**src/rtl/amp_pkg.sv**
```systemverilog
// Shared types and default sizing for the duty ramp controller.
package amp_pkg;

  localparam int DEF_N    = 4;
  localparam int DEF_STEP = 1;

  typedef enum logic [1:0] {
    IDLE,
    RAMP_UP,
    RAMP_DOWN
  } state_t;

endpackage

```
**src/rtl/btn_edge.sv**
```systemverilog
// Two-flop synchronizer followed by a rising-edge detector for one raw button.
module btn_edge (
  input  logic clk,
  input  logic rst,
  input  logic btn,
  output logic press
);

  logic sync1;
  logic sync2;
  logic prev;

  // NOTE: sequential state uses non-blocking assignments so every flop samples pre-edge values.
  always_ff @(posedge clk) begin
    if (rst) begin
      sync1 <= 1'b0;
      sync2 <= 1'b0;
      prev  <= 1'b0;
    end else begin
      sync1 <= btn;
      sync2 <= sync1;
      prev  <= sync2;
    end
  end

  assign press = sync2 & ~prev;

endmodule

```
**src/rtl/duty_ramp_ctrl.sv**
```systemverilog
// Button-driven PWM duty target with a one-LSB-per-period ramp toward it.
// Optional mute feature compiled in with `define DUTY_RAMP_MUTE_EN.
module duty_ramp_ctrl
  import amp_pkg::*;
#(
  parameter int N    = DEF_N,
  parameter int STEP = DEF_STEP
) (
  input  logic         clk,
  input  logic         rst,
  input  logic         ena,
  input  logic [1:0]   buttons,
  input  logic         pwm_step,
  output logic [N-1:0] duty,
  output logic         duty_load,
  output logic [1:0]   leds,
  output logic         busy
);

  localparam logic [N:0]   STEP_W = (N+1)'(STEP);
  localparam logic [N:0]   MAX_W  = {1'b0, {N{1'b1}}};
  localparam logic [N-1:0] MAX_N  = {N{1'b1}};

  logic         up_press;
  logic         dn_press;
  logic [N-1:0] target;
  logic [N-1:0] target_next;
  logic [N-1:0] duty_next;
  logic [N-1:0] eff_next;
  logic [N:0]   up_sum;
  logic         load_next;
  state_t       state;
  state_t       state_next;

  btn_edge u_btn_up (
    .clk   (clk),
    .rst   (rst),
    .btn   (buttons[0]),
    .press (up_press)
  );

  btn_edge u_btn_dn (
    .clk   (clk),
    .rst   (rst),
    .btn   (buttons[1]),
    .press (dn_press)
  );

`ifdef DUTY_RAMP_MUTE_EN
  logic muted;
  logic muted_next;
`endif

  // NOTE: every variable written here gets a default first so no latch is inferred.
  always_comb begin
    target_next = target;
    duty_next   = duty;
    load_next   = 1'b0;
    up_sum      = {1'b0, target} + STEP_W;
`ifdef DUTY_RAMP_MUTE_EN
    muted_next  = muted;
    if (ena) begin
      if (up_press && dn_press) begin
        muted_next = ~muted;
      end else if (!muted && up_press) begin
        target_next = (up_sum > MAX_W) ? MAX_N : up_sum[N-1:0];
      end else if (!muted && dn_press) begin
        target_next = ({1'b0, target} < STEP_W) ? '0 : target - STEP_W[N-1:0];
      end
    end
    eff_next = muted_next ? '0 : target_next;
`else
    if (ena) begin
      if (up_press && !dn_press) begin
        target_next = (up_sum > MAX_W) ? MAX_N : up_sum[N-1:0];
      end else if (dn_press && !up_press) begin
        target_next = ({1'b0, target} < STEP_W) ? '0 : target - STEP_W[N-1:0];
      end
    end
    eff_next = target_next;
`endif

    // Duty moves only on a period boundary, in the direction the current state holds.
    if (ena && pwm_step) begin
      unique case (state)
        RAMP_UP: begin
          duty_next = duty + 1'b1;
          load_next = 1'b1;
        end
        RAMP_DOWN: begin
          duty_next = duty - 1'b1;
          load_next = 1'b1;
        end
        default: ;
      endcase
    end

    if (duty_next < eff_next) begin
      state_next = RAMP_UP;
    end else if (duty_next > eff_next) begin
      state_next = RAMP_DOWN;
    end else begin
      state_next = IDLE;
    end
  end

  always_ff @(posedge clk) begin
    if (rst) begin
      target    <= '0;
      duty      <= '0;
      duty_load <= 1'b0;
      state     <= IDLE;
`ifdef DUTY_RAMP_MUTE_EN
      muted     <= 1'b0;
`endif
    end else begin
      target    <= target_next;
      duty      <= duty_next;
      duty_load <= load_next;
      state     <= state_next;
`ifdef DUTY_RAMP_MUTE_EN
      muted     <= muted_next;
`endif
    end
  end

  assign busy = (state != IDLE);

`ifdef DUTY_RAMP_MUTE_EN
  assign leds = muted ? 2'b11 : {target == '0, target == MAX_N};
`else
  assign leds = {target == '0, target == MAX_N};
`endif

endmodule

```
**config.mk**
```make
export PLATFORM = asap7
export DESIGN_NAME = duty_ramp_ctrl
export DESIGN_NICKNAME = d
export VERILOG_FILES = /design/src/rtl/amp_pkg.sv /design/src/rtl/btn_edge.sv /design/src/rtl/duty_ramp_ctrl.sv
export SDC_FILE = /design/constraint.sdc
export NUM_CORES = 1
export LEC_CHECK = 0
export ABC_AREA = 1
export BUFFER_PORTS_ARGS = -buffer_cell BUFx2_ASAP7_75t_R
export CORE_ASPECT_RATIO = 1.25
export CORE_MARGIN = 0.5
export CORE_UTILIZATION = 56
export CORNER = TC
export CTS_CLUSTER_DIAMETER = 8
export DETAILED_ROUTE_END_ITERATION = 8
export PLACE_DENSITY = 0.76
export SYNTH_ARGS = -nofsm -noshare
export SYNTH_HDL_FRONTEND = slang
export SYNTH_SLANG_ARGS = --single-unit
```
**constraint.sdc**
```tcl
# times in ps, capacitances in fF
create_clock -name clk -period 790 [get_ports clk]
set_clock_uncertainty 10 [all_clocks]
set_input_delay 39.5 -clock clk [delete_from_list [all_inputs] [get_ports clk]]
set_output_delay 39.5 -clock clk [all_outputs]
set_load 1 [all_outputs]
```
==> flow_summary.json, run 1 <==
{
  "p_switching_uw": 27.7,
  "synthXorXnorAreaFrac_pct": 3.77,
  "cp_max_fo": 6,
  "cts_htree_levels": 1,
  "io_pins": 14,
  "layout.nets": 201,
  "finalCritPeriodShare_pct": 44.6,
  "leakage_uw": 0.0202,
  "hold_path_class": "input pin to flip-flop",
  "relSlewSlack_pct": 65.7,
  "vias_per_cell": 5.77,
  "rsz0062_at_grt": "false",
  "routed_wl_um": 320,
  "arrival_ps": 379,
  "synth_adder_area_share_pct": 1.58,
  "cts.sinks": 17,
  "yosys.area.top_type": "DFFHQNx1",
  "yosysWarnings": 1,
  "drt_pre_antenna_iters": 2,
  "tightestPinTransition_ps": 110,
  "place_hpwl_um": 275,
  "tns_ps": 0,
  "dp.cells": 237,
  "synth_comb_area_leader": "simple AND/OR/NAND/NOR gates",
  "p_per_area_nw_per_um2": 3420,
  "p_int_uw": 54.1,
  "dr_total_vias": 1403,
  "hold_viol_final": 0,
  "synth_compound_area_share_pct": 25.1,
  "die_w_um": 6.51,
  "routabilityCongestion": 0.492,
  "clock-root-buffer": "BUFx2",
  "required_ps": 816,
  "clkPwrFrac_pct": 31.2,
  "netlist_area_um2": 21.2,
  "vdd_drop_max_uv": 1760,
  "synthDistinctLibCells": 23,
  "area_growth_pct": 12.6,
  "slowest_stage": "DFFHQNx1",
  "clk_path_buf_depth": 2,
  "fin_util_pct": 65.0,
  "period_minus_slack_ps": 353,
  "fillers": 194,
  "ant_nets": 0,
  "grt_pass1_wl_um": 554,
  "post_drt_wl_per_cell_um": 1.32,
  "cts_tree": "done",
  "die_h_um": 7.89,
  "setup_viol_count_final": 0,
  "gr-total-overflow": 0,
  "worstSetupStartpointType": "flip-flop",
  "swShare_pct": 33.8,
  "worstPathCellList": "INVx2 > NAND2x2 > INVx2 > FAx1 > XNOR2x2 > OAI21x1 > NAND2x2 > NAND3x1 > AOI21x1 > AOI21x1 > AND2x4",
  "antennaDiodeCount": 0,
  "stdcell_count": 243,
  "place_area_um2": 23.1,
  "fmax_mhz": 2840,
  "synth_seq_cells": 17,
  "ys_seq_area_share_pct": 23.3,
  "synth_common_cells": "24 x INVx1, 24 x NOR2x1, 22 x AOI21x1, 22 x OAI21x1",
  "postLayoutCellArea_um2": 23.9,
  "postCtsSetupBuffers": 0,
  "synth_area_leaders": "DFFHQNx1 23%, AOI21x1 12%, OAI21x1 12%, NOR2x1 9.9%, NAND3x1 7.5%",
  "yosys.area_share.simple_pct": 36.6,
  "avgSynthCellArea_um2": 0.118,
  "drive_gt1_share_pct": 25.9,
  "numPortBuffers": 13,
  "grt_pass1_vias": 1363,
  "grt_max_degree": 12,
  "syn_inst": 180,
  "clock_latency_ps": 46,
  "multi_input_area_um2": 14.2,
  "status": "completed",
  "die_area_um2": 51.3,
  "placementRows": 25,
  "crit_type": "flip-flop to flip-flop",
  "grt_usage_pct": 8.70,
  "endpoint_kind": "flip-flop",
  "drtIter0Drc": 5,
  "synth_top_area_share_pct": 23.3,
  "seqPwrFrac_pct": 37.1,
  "combPwrFrac_pct": 31.7,
  "async_flop_share_pct": 0,
  "final_max_slew_viol_count": 0,
  "clk_pin_slew_worst_paths_ps": 34,
  "drc": 0,
  "register_area_um2": 4.96,
  "max_stage_delay_ps": 71,
  "cts_made_buffers": 3,
  "maxCapViolCount": 0,
  "start_util_pct": 57.7,
  "yosys_most_used_dff": "DFFHQNx1",
  "syn_nets": 187,
  "core_um2": 36.8
}
## state kept, by name, summed over array words and instances, names as in the netlist
signal	flops
u_btn_dn.sync2	1
state	2
u_btn_dn.prev	1
u_btn_up.prev	1
u_btn_up.sync1	1
target	4
u_btn_dn.sync1	1
u_btn_up.sync2	1
duty_load	1
duty	4
## final cells by class
cell class / count / area share [%]
inverter: 32 / 6.40
sequential: 17 / 20.7
tap: 50 / 6.09
multi-input combinational: 125 / 59.5
timing repair buffer: 15 / 4.57
clock buffer: 4 / 2.74
## layout by cell type (no fill, tap or decap), types with 3 or more instances in the layout
cell type	netlist	routed
INVx1	24	24
NOR2x1	24	24
AOI21x1	22	22
OAI21x1	22	22
BUFx2	4	18
NAND2x1	17	17
DFFHQNx1	17	17
NAND3x1	10	10
INVx2	7	7
AND2x2	7	7
NAND2x2	5	5
NOR2x2	3	3
XOR2x2	3	3
NOR3x1	3	3
## power groups by stage
stage               clock network (uW)  logic [uW]  registers, uW
CTS                               25.7        26.1           30.4
global route                      26.5        27.3           30.5
finish                            25.5        25.9           30.3
floorplan                            0        23.4           30.7
detailed placement                   0        25.9           31.5
global placement                     0        25.5           31.4
## stage by stage
step                worst slack (ps)  hold WS, ps  power (uW)
finish                           437         7.96        81.8
global route                     421         5.98        84.3
CTS                              437         7.64        82.2
detailed placement               443         39.8        57.4
global placement                 449         38.8        56.9
floorplan                        457         36.6        54.1
## cell families (layout without fill, tap and decap cells)
| kind of cell | Yosys count | after routing |
|---|---|---|
| AOI/OAI and AO/OA | 46 | 46 |
| adders and majority gates | 2 | 2 |
| buffers and inverters | 38 | 51 |
| xor gates and xnor gates | 5 | 5 |
| and+or+nand+nor | 72 | 72 |
| DFF | 17 | 17 |
## worst max-delay path: cells and delay by family, from the launching register on
| kind | cells | cell delay, ps |
|---|---|---|
| buffers and inverters | 2 | 36 |
| adder cells (fa/ha/maj) | 1 | 36 |
| AND/OR/NAND/NOR | 4 | 90 |
| XOR/XNOR | 1 | 46 |
| flip-flops | 1 | 71 |
| AO/OA/AOI/OAI | 3 | 52 |
## timing repair
action	in CTS	in global routing
hold endpoints to repair	2	0
hold buffers	2	0
gates resized for setup	0	0
## metal layers
layer	GRT usage (%)	wire length, um
M6	0	0
M5	3.18	10
M7	0	0
M2	17.1	117
M4	1.41	12
M3	19.8	179
## final timing paths
| kind | slack, ps | start | end | depth (start not counted) |
|---|---|---|---|---|
| setup / recovery | 437 | state[1] | state[0] | 11 |
| hold / removal | 8 | rst | u_btn_dn.sync2 | 2 |
| setup reg to reg | 437 | state[1] | state[0] | 11 |
| hold reg to reg | 39 | u_btn_dn.sync1 | u_btn_dn.sync2 | 1 |
Power figures use the tool's default switching activity.
==> run 2: changes to the inputs <==
CORE_UTILIZATION = 54   (was 56)
PLACE_DENSITY = 0.77   (was 0.76)
clock period = 319 ps   (was 790 ps; I/O delays follow)
==> run 2 against run 1 <==
Net effect:
- first-iteration DRC count grew to 4.4 times the previous value
- worst setup slack got worse by 430 ps
- largest power group is now combinational cells
- non-clock buffer count up 19
- highest routed layer unchanged
- critical path depth decreased by 1
- combinational power rose to 3.0 times the previous value
- hold slack got worse by 4.9 ps
- critical endpoint unchanged
- sequential cell count unchanged
- largest cell class unchanged
==> flow_summary.json, run 2 (same netlist as run 1, synthesis figures left out) <==
{
  "cp_max_fo": 5,
  "setup_viol_count_final": 0,
  "placementRows": 25,
  "status": "completed",
  "clock_latency_ps": 45,
  "reg2reg_slack_ps": 4,
  "place_area_um2": 24.1,
  "layout.cells.most_common": "NOR2x1",
  "postLayoutCellArea_um2": 25.4,
  "maxCapViolCount": 0,
  "fillers": 210,
  "grt_pass1_vias": 1482,
  "finalCritPeriodShare_pct": 98.7,
  "area_growth_pct": 19.6,
  "routabilityCongestion": 0.500,
  "drtIter0Drc": 22,
  "clock-root-buffer": "BUFx2",
  "clk_path_buf_depth": 2,
  "numPortBuffers": 13,
  "arrival_ps": 342,
  "drt_pre_antenna_iters": 2,
  "die_h_um": 8.01,
  "cts_tree": "done",
  "routed_wl_um": 330,
  "timing.rr.end": "state[0]",
  "rr_startpoint": "state[0]",
  "hold_path_class": "input pin to flip-flop",
  "hold_viol_final": 0,
  "fmax_mhz": 3180,
  "stdcell_count": 262,
  "post_drt_wl_per_cell_um": 1.26,
  "endpoint_kind": "flip-flop",
  "layout.nets": 220,
  "die_area_um2": 52.9,
  "die_w_um": 6.61,
  "setup_ws_ps": 4.05,
  "drive_gt1_share_pct": 33.0,
  "start_util_pct": 56.6,
  "ant_nets": 0,
  "vias_per_cell": 5.56,
  "drc": 0,
  "tns_ps": 0,
  "io_pins": 14,
  "gr-total-overflow": 0,
  "cts_htree_levels": 1,
  "core_um2": 37.5,
  "leakage_uw": 0.0229,
  "clk_pin_slew_worst_paths_ps": 30,
  "dr_total_vias": 1456,
  "relSlewSlack_pct": 78.0,
  "antennaDiodeCount": 0,
  "reg_top3": "duty (4), target (4), state (2)",
  "crit_type": "flip-flop to flip-flop",
  "p_per_area_nw_per_um2": 7620,
  "cts.sinks": 17,
  "grt_pass1_wl_um": 591,
  "required_ps": 346,
  "rsz0062_at_grt": "true",
  "dp.cells": 247,
  "place_hpwl_um": 278,
  "final_max_slew_viol_count": 0,
  "timing.hold.ws_ps": 3.08,
  "grt_usage_pct": 8.50,
  "crit_end": "state[0]",
  "grt_max_degree": 11,
  "crit_start": "state[0]",
  "cts_made_buffers": 3,
  "place_ws_ps": 0.0881,
  "reg2reg_depth": 10,
  "vdd_drop_max_uv": 2990,
  "final_cell_mix": "24 x NOR2x1, 23 x INVx1, 22 x AOI21x1, 22 x OAI21x1, 21 x BUFx2",
  "tightestPinTransition_ps": 70.4,
  "worstSetupStartpointType": "flip-flop",
  "period_minus_slack_ps": 315
}
-- run 2: power by group --
group	leakage, uW	internal, uW	switching [uW]
registers	0.00379	68.8	3.68
clock network	0.000512	22.8	20.0
logic	0.0186	32.9	45.2
-- run 2: worst min path at each step --
stage	cells past startpoint	from	to	slack [ps]
after floorplan	1	buttons[1]	u_btn_dn.sync1	13
after global placement	2	buttons[1]	u_btn_dn.sync1	30
after detailed placement	2	buttons[1]	u_btn_dn.sync1	30
after CTS	3	rst	u_btn_up.sync2	3
after global routing	3	rst	u_btn_up.sync2	1
final	3	rst	u_btn_up.sync2	3
-- run 2: repair_timing --
action	CTS	global route
hold endpoints to repair	11	0
pin swaps	1	8
setup endpoints to repair	2	2
resized for setup	0	1
hold buffers	5	0
setup buffers	1	5
-- run 2: final cells by class --
type | count | area, um^2 | area share [%]
sequential | 17 | 4.96 | 19.5
multi-input combinational | 125 | 14.2 | 56.0
clock buffer | 4 | 0.423 | 1.66
inverter | 32 | 1.56 | 6.14
tap | 50 | 1.46 | 5.74
timing repair buffer | 34 | 2.77 | 10.9
-- run 2: critical path: stages, from the launching register on --
cell,delay [ps]
DFFHQNx1,68
NAND2x2,24
INVx3,11
FAx1,32
XNOR2x2,45
OAI21x1,17
NAND2x2,19
NAND3x1,19
AOI21x1,15
AOI21x1,21
AND2x4,23
-- run 2: metal layers --
layer	wire, um	share of wire (%)	track usage, %
M2	126	38	17.7
M3	186	56	19.3
M4	11	3.3	1.13
M5	7	2.1	2.17
M6	0	0	0
M7	0	0	0
-- run 2: metrics by stage --
step	utilization [%]	power (uW)
detailed placement	64.1	148
floorplan	-	134
finish	67.7	193
global placement	64.1	146
global route	67.7	200
CTS	66.4	190
==> run 3: changes to the inputs <==
==> constraint.sdc (replaced) <==
# times in ps, capacitances in fF
create_clock -name clk -period 319 [get_ports clk]
set_clock_uncertainty 10 [all_clocks]
set_input_delay 31.9 -clock clk [delete_from_list [all_inputs] [get_ports clk]]
set_output_delay 31.9 -clock clk [all_outputs]
set_load 1 [all_outputs]
==> run 3 against run 2 <==
Net effect:
- core utilization fell by 0.58 points
- critical endpoint unchanged
- critical path depth did not move
- non-clock buffer count is 3 lower
- final area decreased by 0.86%
- largest cell class unchanged
==> flow_summary.json, run 3 (same netlist as run 1, synthesis figures left out) <==
{
  "status": "completed",
  "p_per_area_nw_per_um2": 7660,
  "grt_usage_pct": 8.43,
  "clk_path_buf_depth": 2,
  "dp.cells": 247,
  "io_pins": 14,
  "start_util_pct": 56.6,
  "crit_start": "state[0]",
  "post_drt_wl_per_cell_um": 1.26,
  "p_total_uw": 193,
  "drtIter0Drc": 28,
  "drt-m2-wl_um": 125,
  "final_cell_mix": "24 x NOR2x1, 23 x INVx1, 22 x AOI21x1, 22 x OAI21x1, 18 x BUFx2",
  "cts.sinks": 17,
  "gr-total-overflow": 0,
  "clock_latency_ps": 44,
  "relSlewSlack_pct": 78.1,
  "drive_gt1_share_pct": 32.1,
  "dr_total_vias": 1447,
  "placementRows": 25,
  "antennaDiodeCount": 0,
  "place_hpwl_um": 278,
  "die_w_um": 6.61,
  "rr_startpoint": "state[0]",
  "tightestPinTransition_ps": 70.2,
  "endpoint_kind": "flip-flop",
  "routed_wl_um": 327,
  "vias_per_cell": 5.59,
  "layout.cells.most_common": "NOR2x1",
  "hold_viol_final": 0,
  "layout.nets": 217,
  "fin_util_pct": 67.1,
  "drt_pre_antenna_iters": 2,
  "cts_tree": "done",
  "grt_pass1_vias": 1449,
  "hold_path_class": "input pin to flip-flop",
  "reg2reg_slack_ps": 4,
  "cts_made_buffers": 3,
  "clock-root-buffer": "BUFx2",
  "crit_type": "flip-flop to flip-flop",
  "clk_pin_slew_worst_paths_ps": 30,
  "m4_length_um": 12,
  "maxCapViolCount": 0,
  "die_h_um": 8.01,
  "place_ws_ps": 0.0881,
  "wl_m3_um": 182,
  "crit_end": "state[0]",
  "timing.rr.end": "state[0]",
  "reg2reg_depth": 10,
  "finalCritPeriodShare_pct": 98.8,
  "routabilityCongestion": 0.500,
  "drc": 0,
  "setup_ws_ps": 3.96,
  "cp_max_fo": 5,
  "arrival_ps": 342,
  "required_ps": 346,
  "vdd_drop_max_uv": 2990,
  "stdcell_count": 259,
  "reg_top3": "duty (4), target (4), state (2)",
  "core_um2": 37.5,
  "grt_max_degree": 11,
  "worstSetupStartpointType": "flip-flop",
  "setup_viol_count_final": 0,
  "fmax_mhz": 3170,
  "rsz0062_at_grt": "true",
  "ant_nets": 0,
  "period_minus_slack_ps": 315,
  "leakage_uw": 0.0227,
  "final_max_slew_viol_count": 0,
  "numPortBuffers": 13,
  "area_growth_pct": 18.5,
  "grt_pass1_wl_um": 586,
  "die_area_um2": 52.9,
  "cts_htree_levels": 1
}
-- run 3: cell types whose count changed in the layout (fill, tap and decap cells not counted) --
| cell | previous run | this run |
|---|---|---|
| BUFx2 | 21 | 18 |
-- run 3: worst max-delay path, cell delays in order, from the launching register on --
cell	delay, ps
DFFHQNx1	68
NAND2x2	24
INVx3	11
FAx1	32
XNOR2x2	45
OAI21x1	17
NAND2x2	19
NAND3x1	19
AOI21x1	15
AOI21x1	21
AND2x4	23
-- run 3: layer usage --
| metal | GRT usage [%] | share of wire (%) |
|---|---|---|
| M2 | 17.8 | 38 |
| M3 | 18.8 | 56 |
| M5 | 2.33 | 2.1 |
| M6 | 0 | 0 |
| M4 | 1.13 | 3.7 |
| M7 | 0 | 0 |
-- run 3: layout make-up --
type | count | area (um^2)
tap | 50 | 1.46
sequential | 17 | 4.96
timing repair buffer | 31 | 2.55
fill | 212 | 12.4
clock buffer | 4 | 0.423
inverter | 32 | 1.56
multi-input combinational | 125 | 14.2
-- run 3: how the worst min path moves through the flow --
stage,slack [ps],start,end,depth (start not counted)
CTS,4,rst,u_btn_up.sync2,2
detailed placement,39,u_btn_up.sync1,u_btn_up.sync2,1
floorplan,29,buttons[1],u_btn_dn.sync1,1
global placement,39,u_btn_dn.sync1,u_btn_dn.sync2,1
finish,3,rst,u_btn_up.sync2,2
global route,1,rst,u_btn_up.sync2,2
-- run 3: timing repair --
action                     CTS  global route
hold endpoints to repair     2             0
pin swaps                    1             8
resized for setup            0             1
setup endpoints to repair    2             2
setup buffers                1             5
hold buffers                 2             0
-- run 3: through the flow --
stage               setup TNS, ps  area, um^2  hold slack, ps
floorplan                   -13.4        21.3            29.0
global placement                0        24.1            38.8
detailed placement              0        24.1            39.2
CTS                             0        24.7            3.50
global route                -11.8        25.2            1.30
finish                          0        25.2            3.49
-- run 3: where the power goes --
group | internal, uW | switching [uW] | leakage (uW) | total [uW]
Combinational | 32.4 | 45.0 | 0.0184 | 77.5
Sequential | 68.8 | 3.67 | 0.00379 | 72.5
Clock | 22.8 | 20.0 | 0.000512 | 42.8
